--- config.mk ---
export PLATFORM = asap7
export DESIGN_NAME = memory_arbiter_flat
export DESIGN_NICKNAME = d
export VERILOG_FILES = /design/src/rtl/cpu_types_pkg.sv /design/src/rtl/memory_arbiter_if.sv /design/src/rtl/memory_arbiter.sv /design/src/flat_wrapper.sv
export SDC_FILE = /design/constraint.sdc
export NUM_CORES = 1
export LEC_CHECK = 0
export BUFFER_PORTS_ARGS = -buffer_cell BUFx2_ASAP7_75t_R
export CAP_MARGIN = 15
export CELL_PAD_IN_SITES_DETAIL_PLACEMENT = 1
export CELL_PAD_IN_SITES_GLOBAL_PLACEMENT = 1
export CORE_MARGIN = 1.5
export CORE_UTILIZATION = 41
export CORNER = WC
export DETAILED_ROUTE_END_ITERATION = 10
export GPL_TIMING_DRIVEN = 0
export HOLD_SLACK_MARGIN = 5.0
export PLACE_DENSITY_LB_ADDON = 0.25
export REMOVE_ABC_BUFFERS = 1
export SLEW_MARGIN = 20
export SYNTH_ARGS = -nofsm -noshare
export SYNTH_HDL_FRONTEND = slang
export SYNTH_SLANG_ARGS = --single-unit
--- constraint.sdc ---
# times in ps, capacitances in fF
create_clock -name CLK -period 1240 [get_ports CLK]
set_clock_uncertainty 20 [all_clocks]
set_input_delay 0 -clock CLK [delete_from_list [all_inputs] [get_ports CLK]]
set_output_delay 0 -clock CLK [all_outputs]
set_load 3 [all_outputs]
--- src/rtl/cpu_types_pkg.sv ---
// Shared CPU-side types: word, RAM handshake state, arbiter FSM state and grant owner.
package cpu_types_pkg;

    typedef logic [31:0] word_t;

    typedef enum logic [1:0] {
        FREE,
        BUSY,
        ACCESS,
        ERROR
    } ramstate_t;

    typedef enum logic [2:0] {
        IDLE,
        IFETCH,
        DREAD,
        DWRITE,
        DONE
    } arb_state_t;

    typedef enum logic {
        INSTR,
        DATA
    } grant_t;

endpackage

--- src/rtl/memory_arbiter_if.sv ---
// Bundle of request-unit, fetch-port and RAM signals seen by the memory arbiter.
interface memory_arbiter_if;
    import cpu_types_pkg::*;

    logic      iREN;
    word_t     iaddr;
    logic      dREN;
    logic      dWEN;
    word_t     daddr;
    word_t     dstore;
    logic      ihit;
    word_t     iload;
    logic      dhit;
    word_t     dload;
    logic      merr;
    logic      ramREN;
    logic      ramWEN;
    word_t     ramaddr;
    word_t     ramstore;
    word_t     ramload;
    ramstate_t ramstate;

    // Arbiter side: serves the CPU requesters and drives the RAM.
    modport slave (
        input  iREN, iaddr, dREN, dWEN, daddr, dstore, ramload, ramstate,
        output ihit, iload, dhit, dload, merr, ramREN, ramWEN, ramaddr, ramstore
    );

    // Environment side: the requesters together with the RAM.
    modport master (
        output iREN, iaddr, dREN, dWEN, daddr, dstore, ramload, ramstate,
        input  ihit, iload, dhit, dload, merr, ramREN, ramWEN, ramaddr, ramstore
    );

endinterface

--- src/rtl/memory_arbiter.sv ---
// Arbitrates instruction fetches and data accesses onto one single-ported RAM,
// returning one-cycle hit/error pulses with registered load data.
module memory_arbiter
    import cpu_types_pkg::*;
#(
    parameter int TIMEOUT = 16,
    parameter int CNT_W   = 5
) (
    input  logic             CLK,
    input  logic             nRST,
    memory_arbiter_if.slave  bus
);

    localparam logic [CNT_W-1:0] LAST_CNT = CNT_W'(TIMEOUT - 1);

    arb_state_t       state;
    arb_state_t       nextState;
    grant_t           lastGrant;
    logic [CNT_W-1:0] counter;
    logic             accessDone;
    logic             abort;
    logic             wantData;

    assign wantData = bus.dREN | bus.dWEN;

    always_comb begin
        // NOTE: every output of this block gets a default first so no path can infer a latch.
        nextState  = state;
        accessDone = 1'b0;
        abort      = 1'b0;
        case (state)
            IDLE: begin
                // Fetch wins when alone, or when data had the previous grant.
                if (bus.iREN && (!wantData || lastGrant == DATA)) nextState = IFETCH;
                else if (bus.dWEN)                                 nextState = DWRITE;
                else if (bus.dREN)                                 nextState = DREAD;
            end
            IFETCH, DREAD, DWRITE: begin
                if (bus.ramstate == ACCESS) begin
                    accessDone = 1'b1;
                    nextState  = DONE;
                end else if (bus.ramstate == ERROR || counter == LAST_CNT) begin
                    abort     = 1'b1;
                    nextState = DONE;
                end
            end
            DONE:    nextState = IDLE;
            default: nextState = IDLE;
        endcase
    end

    always_ff @(posedge CLK) begin
        // NOTE: sequential state uses non-blocking assignments so every register sees pre-edge values.
        if (!nRST) begin
            state        <= IDLE;
            lastGrant    <= INSTR;
            counter      <= '0;
            bus.ihit     <= 1'b0;
            bus.dhit     <= 1'b0;
            bus.merr     <= 1'b0;
            bus.ramREN   <= 1'b0;
            bus.ramWEN   <= 1'b0;
            bus.iload    <= '0;
            bus.dload    <= '0;
            bus.ramaddr  <= '0;
            bus.ramstore <= '0;
        end else begin
            state    <= nextState;
            bus.ihit <= 1'b0;
            bus.dhit <= 1'b0;
            bus.merr <= 1'b0;
            case (state)
                IDLE: begin
                    if (nextState != IDLE) begin
                        counter     <= '0;
                        lastGrant   <= (nextState == IFETCH) ? INSTR : DATA;
                        bus.ramaddr <= (nextState == IFETCH) ? bus.iaddr : bus.daddr;
                        bus.ramREN  <= (nextState != DWRITE);
                        bus.ramWEN  <= (nextState == DWRITE);
                        if (nextState == DWRITE) bus.ramstore <= bus.dstore;
                    end
                end
                IFETCH, DREAD, DWRITE: begin
                    if (counter != LAST_CNT) counter <= counter + 1'b1;
                    if (nextState == DONE) begin
                        bus.ramREN <= 1'b0;
                        bus.ramWEN <= 1'b0;
                        bus.ihit   <= accessDone && (state == IFETCH);
                        bus.dhit   <= accessDone && (state != IFETCH);
                        bus.merr   <= abort;
                        if (accessDone && state == IFETCH) bus.iload <= bus.ramload;
                        if (accessDone && state == DREAD)  bus.dload <= bus.ramload;
                    end
                end
                default: ;
            endcase
        end
    end

endmodule
--- src/flat_wrapper.sv ---
// flat-port wrapper written by rule: the top's interface ports become plain ports
module memory_arbiter_flat import cpu_types_pkg::*;
#(
    parameter int TIMEOUT = 16,
    parameter int CNT_W   = 5
)
  (CLK, nRST, bus_iREN, bus_iaddr, bus_dREN, bus_dWEN, bus_daddr, bus_dstore, bus_ramload, bus_ramstate, bus_ihit, bus_iload, bus_dhit, bus_dload, bus_merr, bus_ramREN, bus_ramWEN, bus_ramaddr, bus_ramstore);
  memory_arbiter_if bus_i ();
  input  logic CLK;
  input  logic nRST;
  input wire logic [$bits(bus_i.iREN)-1:0] bus_iREN;
  input wire logic [$bits(bus_i.iaddr)-1:0] bus_iaddr;
  input wire logic [$bits(bus_i.dREN)-1:0] bus_dREN;
  input wire logic [$bits(bus_i.dWEN)-1:0] bus_dWEN;
  input wire logic [$bits(bus_i.daddr)-1:0] bus_daddr;
  input wire logic [$bits(bus_i.dstore)-1:0] bus_dstore;
  input wire logic [$bits(bus_i.ramload)-1:0] bus_ramload;
  input wire logic [$bits(bus_i.ramstate)-1:0] bus_ramstate;
  output wire logic [$bits(bus_i.ihit)-1:0] bus_ihit;
  output wire logic [$bits(bus_i.iload)-1:0] bus_iload;
  output wire logic [$bits(bus_i.dhit)-1:0] bus_dhit;
  output wire logic [$bits(bus_i.dload)-1:0] bus_dload;
  output wire logic [$bits(bus_i.merr)-1:0] bus_merr;
  output wire logic [$bits(bus_i.ramREN)-1:0] bus_ramREN;
  output wire logic [$bits(bus_i.ramWEN)-1:0] bus_ramWEN;
  output wire logic [$bits(bus_i.ramaddr)-1:0] bus_ramaddr;
  output wire logic [$bits(bus_i.ramstore)-1:0] bus_ramstore;
  assign bus_i.iREN = bus_iREN;
  assign bus_i.iaddr = bus_iaddr;
  assign bus_i.dREN = bus_dREN;
  assign bus_i.dWEN = bus_dWEN;
  assign bus_i.daddr = bus_daddr;
  assign bus_i.dstore = bus_dstore;
  assign bus_i.ramload = bus_ramload;
  assign bus_i.ramstate = bus_ramstate;
  assign bus_ihit = bus_i.ihit;
  assign bus_iload = bus_i.iload;
  assign bus_dhit = bus_i.dhit;
  assign bus_dload = bus_i.dload;
  assign bus_merr = bus_i.merr;
  assign bus_ramREN = bus_i.ramREN;
  assign bus_ramWEN = bus_i.ramWEN;
  assign bus_ramaddr = bus_i.ramaddr;
  assign bus_ramstore = bus_i.ramstore;
  memory_arbiter #(.TIMEOUT(TIMEOUT), .CNT_W(CNT_W)) u_core (.CLK(CLK), .nRST(nRST), .bus(bus_i));
endmodule
After elaboration in Yosys (flattened, before gate mapping)
Index checks and enable logic that the tools add are counted.
- register bits after elaboration: 142
- input bits: 135
- output and inout port bits: 133
- word-level logic and storage cells: 68
- $add $sub $neg: 1
- eq/ne operators: 15
- muxes and demuxes: 19
- bitwise logic cells: 2
- reductions and logical operators: 19
- operators with widths (cell ; number):
    $mux 32 ; 1
    $reduce_and 3->1 ; 6
    $mux 3 ; 5
    $mux 5 ; 2
    $pmux 5 s2 ; 1
    $eq 3x2->1 const B ; 3
    $mux 1 ; 7
    $eq 3x1->1 const B ; 2
    $ne 2x1->1 const B ; 3
    $pmux 3 s2 ; 1
    $add 5x1->5 const B ; 1
    $eq 5x4->1 const B ; 1
    $ne 5x4->1 const B ; 1
    $eq 2x2->1 const B ; 2
    $logic_and 1x1->1 ; 4
    $pmux 1 s2 ; 2
    $eq 3x3->1 const B ; 1
    $logic_not 3->1 ; 1
    $ne 3x1->1 const B ; 1
    $ne 3x2->1 const B ; 1
    $reduce_bool 3->1 ; 1
    $reduce_or 3->1 ; 1
    $logic_or 1x1->1 ; 2
    $reduce_and 2->1 ; 1
    other kinds (5) ; 5

Logic depth before layout (Yosys ltp)
Gate-level depths: netlist of run 1.
- word-level depth: 10
- gate-level depth with buffers: 8
- mapped depth without buffers: 6

Least setup slack after synthesis of run 1
OpenSTA, ideal clock, no wires.
- kind: register to register
- start: register u_core.counter[1]
- end: register u_core.bus.ramaddr[23] (netlist name)
- setup time: 28.2 ps
- arrival time: 467.0 ps
- data required time: 1191.8 ps
- slack: 724.8 ps
- stages on the path, launching flop included: 9
- buffers on the path: 2
- clock period less this slack: 515.2 ps
- cells stage by stage: DFFHQNx1 OR3x1 OR3x1 AO32x1 BUFx6f OAI21x1 BUFx6f AO21x1 OA21x2
- longest elaborated chain between the ends: 7
- elaborated cells on any way between the ends: 9
- classes of those cells: 2 x eq/ne; 4 x mux; 3 x reduce/logical
- RTL lines (what ; RTL line ; text):
    start, declared ; memory_arbiter.sv:19 ; logic [CNT_W-1:0] counter;
    start signal, assigned ; memory_arbiter.sv:84 ; if (counter != LAST_CNT) counter <= counter + 1'b1;
    $eq 5x4->1 * ; memory_arbiter.sv:42 ; end else if (bus.ramstate == ERROR || counter == LAST_CNT) begin
    $logic_or 1x1->1 * ; memory_arbiter.sv:42 ;
    $mux 3 * ; memory_arbiter.sv:42 ;
    $mux 3 * ; memory_arbiter.sv:39 ; if (bus.ramstate == ACCESS) begin
    $pmux 3 s2 * ; memory_arbiter.sv:31 ; case (state)
    $eq 3x1->1 or $reduce_bool 3->1 (tied branches) ; memory_arbiter.sv:77, memory_arbiter.sv:74 ;
    $mux 32 or $reduce_and 2->1 (tied branches) ; - ;
Mark *: on every way between the ends. The rest lies on a longest branch, timed or not.
A chain may end at the register's enable or synchronous reset.

Worst setup path in the final report of run 1
- start: register u_core.counter[1]
- end: register u_core.bus.ramstore[25] (netlist name)
- longest elaborated chain between the ends: 7
- elaborated cells on any way between the ends: 8
- classes of those cells: 2 x eq/ne; 3 x mux; 3 x reduce/logical
- RTL lines (what ; RTL line):
    $eq 5x4->1 * ; memory_arbiter.sv:42
    $logic_or 1x1->1 * ; memory_arbiter.sv:42
    $mux 3 * ; memory_arbiter.sv:42
    $mux 3 * ; memory_arbiter.sv:39
    $pmux 3 s2 * ; memory_arbiter.sv:31
    $eq 3x2->1 or $reduce_bool 3->1 (tied branches) ; memory_arbiter.sv:80, memory_arbiter.sv:74
    $reduce_and 3->1 (no source line) * ; -
Marked as above.

==> impl_metrics.json, run 1 <==
{
  "status": "finished with violations",
  "violations": "hold timing",
  "seqCellArea_um2": 41.4,
  "avgSynthCellArea_um2": 0.118,
  "drv_slew": 0,
  "cp_num_buf_inv": 5,
  "cp-start-kind": "register",
  "pre_cts_ws_ps": 608,
  "holdWs_ps": -52.9,
  "track_usage": 0.101,
  "fin_crit_ps": 685,
  "synthTopCellsByArea": "DFFHQNx1, OA211x2, BUFx2",
  "gp_congestion": 0.537,
  "core_um2": 231,
  "htreeDepth": 4,
  "synth_area_um2": 96.4,
  "ys_ff_latch": 142,
  "vdd_ir_drop_max_v": 0.00110,
  "layoutNonFillerInstCount": 1602,
  "setup_violations": 0,
  "ys_warn_count": 1,
  "criticalPathCategory": "register to register",
  "drtIter0Drc": 198,
  "ys_seq_area_frac": 0.429,
  "max_cap_violations": 0,
  "final_util": 0.672,
  "slew-limit-headroom": 0.333,
  "syn2layout_area_growth_pct": 61.0,
  "synth_top_area_frac": 0.429,
  "ant_nets": 0,
  "min_path_type": "input pin to register",
  "hold_viol_final": 33,
  "power-per-cell-area_nw_per_um2": 2840,
  "final_layout_size_suffix_gt1_frac": 0.695,
  "cts.repair.resized": 0,
  "grt_pass1_vias": 8406,
  "rsz0062_at_grt": "false",
  "path_delay_family": "buffers and inverters",
  "cts_setup_buffers": 0,
  "floorplan.initialDensity": 0.417,
  "critical_path_required_ps": 1322,
  "clock_latency_ps": 124,
  "layout.nets": 1612,
  "cp_slowest_cell": "AO32x2",
  "final_common_cell": "BUFx2",
  "grt_pass1_wl_um": 4380,
  "fin_crit_sh": 0.552,
  "vias_per_cell": 6.31,
  "wl_um": 3980,
  "multi_input_area_um2": 37.3,
  "dp.cells": 1077,
  "endpoint_kind": "register",
  "post_synth_inst_count": 815,
  "wl_per_cell_um": 2.49,
  "synth_top_area_cell": "DFFHQNx1",
  "num_io_pins": 268,
  "synthDistinctLibCells": 24,
  "row_count": 56,
  "grt_max_degree": 60,
  "clkSinkCount": 142,
  "cts_hold_buf": 225,
  "fmax_ghz": 1.46,
  "critPathMaxFanout": 18,
  "worst_slack_ps": 555,
  "cts_buffer_depth": 2,
  "placed_area_um2": 112,
  "finalPower_mw": 0.441,
  "cts-buffers-inserted": 17,
  "arrival_ps": 767,
  "vias": 10100,
  "cp_slowest_stage_delay_ps": 89,
  "power_leakage_nw": 2220,
  "die-height_um": 18.3,
  "die-area_um2": 336,
  "drc": 0,
  "diodes": 0,
  "hpwl_um": 1820,
  "design_area_um2": 155,
  "port_buffers": 267,
  "drt-pass1-iter-count": 4,
  "die_w_um": 18.3,
  "fillers": 2041,
  "finalSetupTns_ps": 0,
  "cp_cell_sequence": "OR3x1 -> OR3x1 -> AO32x2 -> BUFx10 -> BUFx10 -> NAND2x1 -> BUFx6f -> BUFx3 -> OA211x2 -> BUFx2",
  "tightest_slew_ps": 213,
  "path_clk_slew_ps": 26,
  "cts_tree": "built",
  "final_cell_mix": "BUFx2, INVx1, DFFHQNx1",
  "root_buffer": "BUFx4",
  "grt-ovfl-total": 0
}
## sequential cells by signal, summed over array words and instances, names as in the netlist, 3 cells and up
signal	count
u_core.bus.dload	32
u_core.bus.iload	32
u_core.bus.ramaddr	32
u_core.bus.ramstore	32
u_core.counter	5
u_core.state	3
## routing by layer
metal	wire length, um	GRT usage	vias up
M1	-	-	3858
M2	1330	0.200	5414
M3	2080	0.201	673
M4	384	0.0554	164
M5	184	0.0393	0
M6	0	0	0
M7	0	0	-
## synth_stat cells (all sizes together)
cell    instances
AND4            2
AOI21           1
DFFHQN        142
AOI22           2
OR4             2
AO211           1
AND3            6
AND2           40
NAND2          70
AO33            1
OA211          97
AO32            3
OA21           69
AO21           67
AND5            1
OAI21           3
INV           148
OR3             6
BUF           150
NOR2            3
OR2             1
## power by group
part	total, mW	switching (mW)	internal (mW)	leakage (nW)
sequential	0.144	0.00790	0.136	378
combinational	0.179	0.0837	0.0938	1720
clock	0.118	0.0516	0.0663	118
## worst min-delay path, cell delays in order
cell and delay, ps:
BUFx2 23, AO21x1 30, OA21x2 34, BUFx2 26
## kinds of logic after synthesis
logic type / Yosys count / synth area share
flops: 142 / 0.429
buf+inv: 298 / 0.184
compound gates: 244 / 0.267
simple gates: 131 / 0.120
## cell type report
type | instances | area share
clock buffers | 21 | 0.0294
clock inverters | 11 | 0.0149
inverters | 148 | 0.0417
multi-input cells | 375 | 0.240
flip-flops and latches | 142 | 0.267
well taps | 112 | 0.0210
repair buffers | 793 | 0.386
## final timing paths
| path | from | end | slack, ps | cells past startpoint |
|---|---|---|---|---|
| min | bus_iaddr[3] | u_core.bus.ramaddr[3] | -53 | 4 |
| max | u_core.counter[1] | u_core.bus.ramstore[25] | 555 | 10 |
| min reg2reg | u_core.counter[4] | u_core.counter[4] | 72 | 2 |
| max reg2reg | u_core.counter[1] | u_core.bus.ramstore[25] | 555 | 10 |
No activity file was read; power rests on OpenSTA's default activity.
==> inputs of run 2 (changes only) <==
--- a/config.mk
+++ b/config.mk
@@ -10,7 +10,7 @@
 export CELL_PAD_IN_SITES_DETAIL_PLACEMENT = 1
 export CELL_PAD_IN_SITES_GLOBAL_PLACEMENT = 1
 export CORE_MARGIN = 1.5
-export CORE_UTILIZATION = 41
+export CORE_UTILIZATION = 38
 export CORNER = WC
 export DETAILED_ROUTE_END_ITERATION = 10
 export GPL_TIMING_DRIVEN = 0
==> constraint.sdc (replaced) <==
# times in ps, capacitances in fF
create_clock -name CLK -period 650 [get_ports CLK]
set_clock_uncertainty 20 [all_clocks]
set_input_delay 0 -clock CLK [delete_from_list [all_inputs] [get_ports CLK]]
set_output_delay 0 -clock CLK [all_outputs]
set_load 3 [all_outputs]
==> run 2 against run 1 <==
Effect of this change: the run still ends with hold timing unresolved; first-iteration DRC count fell by 32%; count of clock-buffer cells in the layout rose by 2; sequential power rose by 90%; die area rose by 6.6%; routed wire length fell by 3.1%; largest cell class unchanged; largest power group unchanged.
==> impl_metrics.json, run 2 (synthesized netlist as in run 1, its figures left out) <==
{
  "status": "finished with violations",
  "violations": "hold timing",
  "htreeDepth": 4,
  "vdd_ir_drop_max_v": 0.00214,
  "r2r-start": "u_core.counter[1]",
  "grt-ovfl-total": 0,
  "worstSetupStartpoint": "u_core.counter[1]",
  "die-height_um": 18.9,
  "grt_max_degree": 52,
  "hpwl_um": 1810,
  "fillers": 2134,
  "cts_tree": "built",
  "arrival_ps": 725,
  "port_buffers": 267,
  "drc": 0,
  "final_cell_mix": "BUFx2, INVx1, DFFHQNx1",
  "placed_area_um2": 112,
  "pwr-share-seq": 0.324,
  "drt-pass1-iter-count": 4,
  "vias_per_cell": 6.33,
  "path_clk_slew_ps": 25,
  "fmax_ghz": 1.56,
  "floorplan.initialDensity": 0.388,
  "max_cap_violations": 0,
  "fin_crit_sh": 0.989,
  "p_int_mw": 0.578,
  "final_layout_size_suffix_gt1_frac": 0.696,
  "holdWs_ps": -84.4,
  "layout.nets": 1617,
  "wl_per_cell_um": 2.40,
  "finalPower_mw": 0.846,
  "multi_input_area_um2": 37.3,
  "grt_pass1_vias": 8466,
  "drv_slew": 0,
  "die_w_um": 18.9,
  "seqCellArea_um2": 41.4,
  "drtIter0Drc": 134,
  "swShare": 0.315,
  "hp-start": "bus_iaddr[12]",
  "criticalPathCategory": "register to register",
  "finalSetupTns_ps": 0,
  "clkSinkCount": 142,
  "num_io_pins": 268,
  "cts-buffers-inserted": 17,
  "syn2layout_area_growth_pct": 61.2,
  "row_count": 58,
  "p_clk_frac": 0.280,
  "switchingPower_mw": 0.266,
  "final_common_cell": "BUFx2",
  "critical_path_required_ps": 732,
  "clock_latency_ps": 128,
  "combPwrFrac": 0.396,
  "tightest_slew_ps": 207,
  "root_buffer": "BUFx4",
  "power_leakage_nw": 2210,
  "cts_buffer_depth": 2,
  "design_area_um2": 155,
  "core_um2": 249,
  "hold_viol_final": 16,
  "die-area_um2": 358,
  "cp-start-kind": "register",
  "pre_cts_ws_ps": -8.94,
  "min_path_type": "input pin to register",
  "worst_slack_ps": 7.21,
  "fin_crit_ps": 643,
  "setup_violations": 0,
  "power-per-cell-area_nw_per_um2": 5440,
  "layoutNonFillerInstCount": 1611,
  "gp_congestion": 0.534,
  "grt_pass1_wl_um": 4360,
  "slew-limit-headroom": 0.352,
  "track_usage": 0.0940,
  "critPathMaxFanout": 15,
  "endpoint_kind": "register",
  "vias": 10200,
  "wl_um": 3860,
  "ant_nets": 0,
  "dp.cells": 1081,
  "diodes": 0
}
## run 2: path summary, 6_finish.rpt
| check | endpoint | slack [ps] | depth (start not counted) |
|---|---|---|---|
| hold reg to reg | u_core.counter[4] | 71 | 2 |
| setup reg to reg | u_core.bus.ramstore[12] | 7 | 10 |
| hold / removal | u_core.bus.ramaddr[12] | -84 | 3 |
| setup / recovery | u_core.bus.ramstore[12] | 7 | 10 |
## run 2: through the flow
stage,hold WS [ps],util
2_1_floorplan,-17.1,-
3_3_place_gp,35.8,0.434
3_5_place_dp,36.1,0.452
4_1_cts,-94.5,0.546
5_1_grt,-87.4,0.625
6_report,-84.4,0.625
## run 2: cell type report
cell class	count	share of cell area
Tap cell	116	0.0218
Clock buffer	23	0.0339
Clock inverter	9	0.00900
Timing Repair Buffer	798	0.388
Multi-Input combinational cell	375	0.240
Sequential cell	142	0.266
Inverter	148	0.0416
## run 2: worst max-delay path: stages (launching register included)
cell and delay (ps):
DFFHQNx1 88, OR3x1 66, OR3x1 70, AO32x2 74
BUFx6f 41, BUFx6f 39, NAND2x1 44, BUFx6f 49
BUFx6f 35, BUFx3 38, OA211x2 43
## run 2: metal layers
metal	GRT usage	routed length, um	vias up
M5	0.0340	156	0
M4	0.0626	417	143
M6	0	0	0
M3	0.179	1920	700
M2	0.187	1360	5486
M7	0	0	-
M1	-	-	3868
## run 2: timing repair
| action | in CTS | in global routing |
|---|---|---|
| endpoints found under the hold margin | 142 | 128 |
| setup buffers | 3 | 0 |
| resized for setup | 0 | 0 |
| endpoints found under the setup margin | 7 | 0 |
| hold buffers | 225 | 270 |
## run 2: power groups by stage
stage                     combinational, mW  sequential [mW]  clock (mW)
after floorplan                       0.181            0.277           0
after global placement                0.254            0.278           0
after detailed placement              0.258            0.279           0
after CTS                             0.284            0.272       0.237
after global routing                  0.348            0.275       0.244
final                                 0.335            0.274       0.237
==> inputs of run 3 (changes only) <==
--- a/config.mk
+++ b/config.mk
@@ -9,6 +9,7 @@
 export CAP_MARGIN = 15
 export CELL_PAD_IN_SITES_DETAIL_PLACEMENT = 1
 export CELL_PAD_IN_SITES_GLOBAL_PLACEMENT = 1
+export CORE_ASPECT_RATIO = 1.75
 export CORE_MARGIN = 1.5
 export CORE_UTILIZATION = 38
 export CORNER = WC
==> run 3 against run 2 <==
Effect of this change: the run still ends with hold timing unresolved; via count decreased by 0.30%; die area increased by 1.1%; sequential power barely moved; clock power fell by 22%; routed wire length rose by 3.8%; maximum frequency up 1.1%; register-to-register slack gained 7 ps.
==> impl_metrics.json, run 3 (synthesized netlist as in run 1, its figures left out) <==
{
  "layout.nets": 1632,
  "critPathMaxFanout": 11,
  "cts_tree": "built",
  "power-per-cell-area_nw_per_um2": 5080,
  "grt-ovfl-total": 0,
  "switchingPower_mw": 0.248,
  "die-height_um": 24.1,
  "final_common_cell": "BUFx2",
  "gp_congestion": 0.553,
  "cts_buffer_depth": 2,
  "path_clk_slew_ps": 22,
  "wl_um": 4010,
  "port_buffers": 267,
  "floorplan.initialDensity": 0.387,
  "root_buffer": "BUFx4",
  "core_um2": 249,
  "vdd_ir_drop_max_v": 0.00155,
  "combPwrFrac": 0.421,
  "max_cap_violations": 0,
  "p_clk_frac": 0.234,
  "hpwl_um": 1980,
  "min_path_type": "input pin to register",
  "swShare": 0.313,
  "drt-pass1-iter-count": 4,
  "wl_per_cell_um": 2.41,
  "p_int_mw": 0.543,
  "layoutNonFillerInstCount": 1659,
  "drtIter0Drc": 174,
  "drv_slew": 0,
  "die-area_um2": 362,
  "row_count": 77,
  "status": "finished with violations",
  "m2_length_um": 1340,
  "slew-limit-headroom": 0.335,
  "grt_pass1_vias": 8440,
  "drc": 0,
  "violations": "hold timing",
  "final_layout_size_suffix_gt1_frac": 0.699,
  "placed_area_um2": 114,
  "holdWs_ps": -77.9,
  "critical_path_required_ps": 732,
  "ant_nets": 0,
  "num_io_pins": 268,
  "fin_crit_ps": 636,
  "htreeDepth": 4,
  "criticalPathCategory": "register to register",
  "syn2layout_area_growth_pct": 62.0,
  "endpoint_kind": "register",
  "final_cell_mix": "BUFx2, INVx1, DFFHQNx1",
  "m4_length_um": 422,
  "finalSetupTns_ps": 0,
  "power_leakage_nw": 2190,
  "vias_per_cell": 6.13,
  "grt_pass1_wl_um": 4580,
  "fmax_ghz": 1.57,
  "cp-start-kind": "register",
  "clkSinkCount": 142,
  "grt_max_degree": 50,
  "design_area_um2": 156,
  "clock_latency_ps": 124,
  "die_w_um": 15.0,
  "setup_violations": 0,
  "cts-buffers-inserted": 17,
  "arrival_ps": 718,
  "fin_crit_sh": 0.978,
  "pwr-share-seq": 0.346,
  "dp.cells": 1119,
  "track_usage": 0.0999,
  "wl_m3_um": 2030,
  "tightest_slew_ps": 213,
  "vias": 10200,
  "diodes": 0,
  "hold_viol_final": 27
}
-- run 3: cell count changes in the layout (fill, tap and decap cells not counted), moves of 2 or more --
cell and change:
INVx3 -2, INVx6 -5, BUFx10 +4, BUFx6f +2, BUFx2 +19, BUFx3 -4
BUFx24 -4
-- run 3: per-stage QoR --
stage                     hold slack, ps  total power, mW  setup WS, ps  utilization
after floorplan                    -17.1            0.458         -57.3            -
after global placement              35.8            0.533          -226        0.438
after detailed placement            36.2            0.540          11.2        0.458
after CTS                          -97.3            0.742          8.41        0.544
after global routing               -87.9            0.816        -0.309        0.627
final                              -77.9            0.793          14.1        0.627
-- run 3: worst max-delay path, stage by stage (launching register included) --
cell	delay, ps
DFFHQNx1	91
OR3x1	70
OR3x1	70
AO32x2	84
OAI21x1	48
BUFx3	51
BUFx6f	36
BUFx6f	33
BUFx4f	39
AO21x1	32
OA21x2	35
-- run 3: layer usage --
layer | track usage | vias up | part of all wire
M1 | - | 3893 | -
M2 | 0.182 | 5468 | 0.33
M3 | 0.202 | 654 | 0.51
M4 | 0.0658 | 151 | 0.11
M5 | 0.0411 | 0 | 0.053
M6 | 0 | 0 | 0
M7 | 0 | - | 0
-- run 3: worst paths after layout --
| kind | startpoint | end | slack, ps | depth (start not counted) |
|---|---|---|---|---|
| max | u_core.counter[1] | u_core.bus.ramaddr[21] | 14 | 10 |
| min | bus_iaddr[18] | u_core.bus.ramaddr[18] | -78 | 3 |
| max reg2reg | u_core.counter[1] | u_core.bus.ramaddr[21] | 14 | 10 |
| min reg2reg | u_core.counter[4] | u_core.counter[4] | 69 | 2 |
-- run 3: timing repair --
item / in CTS / in global routing
resized for setup: 0 / 1
hold buffers: 231 / 278
hold endpoints to repair: 142 / 118
endpoints found under the setup margin: 0 / 12
setup buffers: 0 / 4
-- run 3: area by class of cell --
cell class                 count  area (um^2)
fill                        2120         93.0
timing repair buffer         813         61.9
sequential                   142         41.4
multi-input combinational    375         37.3
inverter                     148         6.47
clock buffer                  27         4.58
tap                          154         4.49
-- run 3: power by group through the flow --
| stage | Sequential (mW) | Combinational, mW | Clock, mW |
|---|---|---|---|
| 2_1_floorplan | 0.277 | 0.181 | 0 |
| 6_report | 0.274 | 0.334 | 0.185 |
| 4_1_cts | 0.272 | 0.284 | 0.186 |
| 5_1_grt | 0.275 | 0.347 | 0.194 |
| 3_5_place_dp | 0.279 | 0.261 | 0 |
| 3_3_place_gp | 0.278 | 0.255 | 0 |
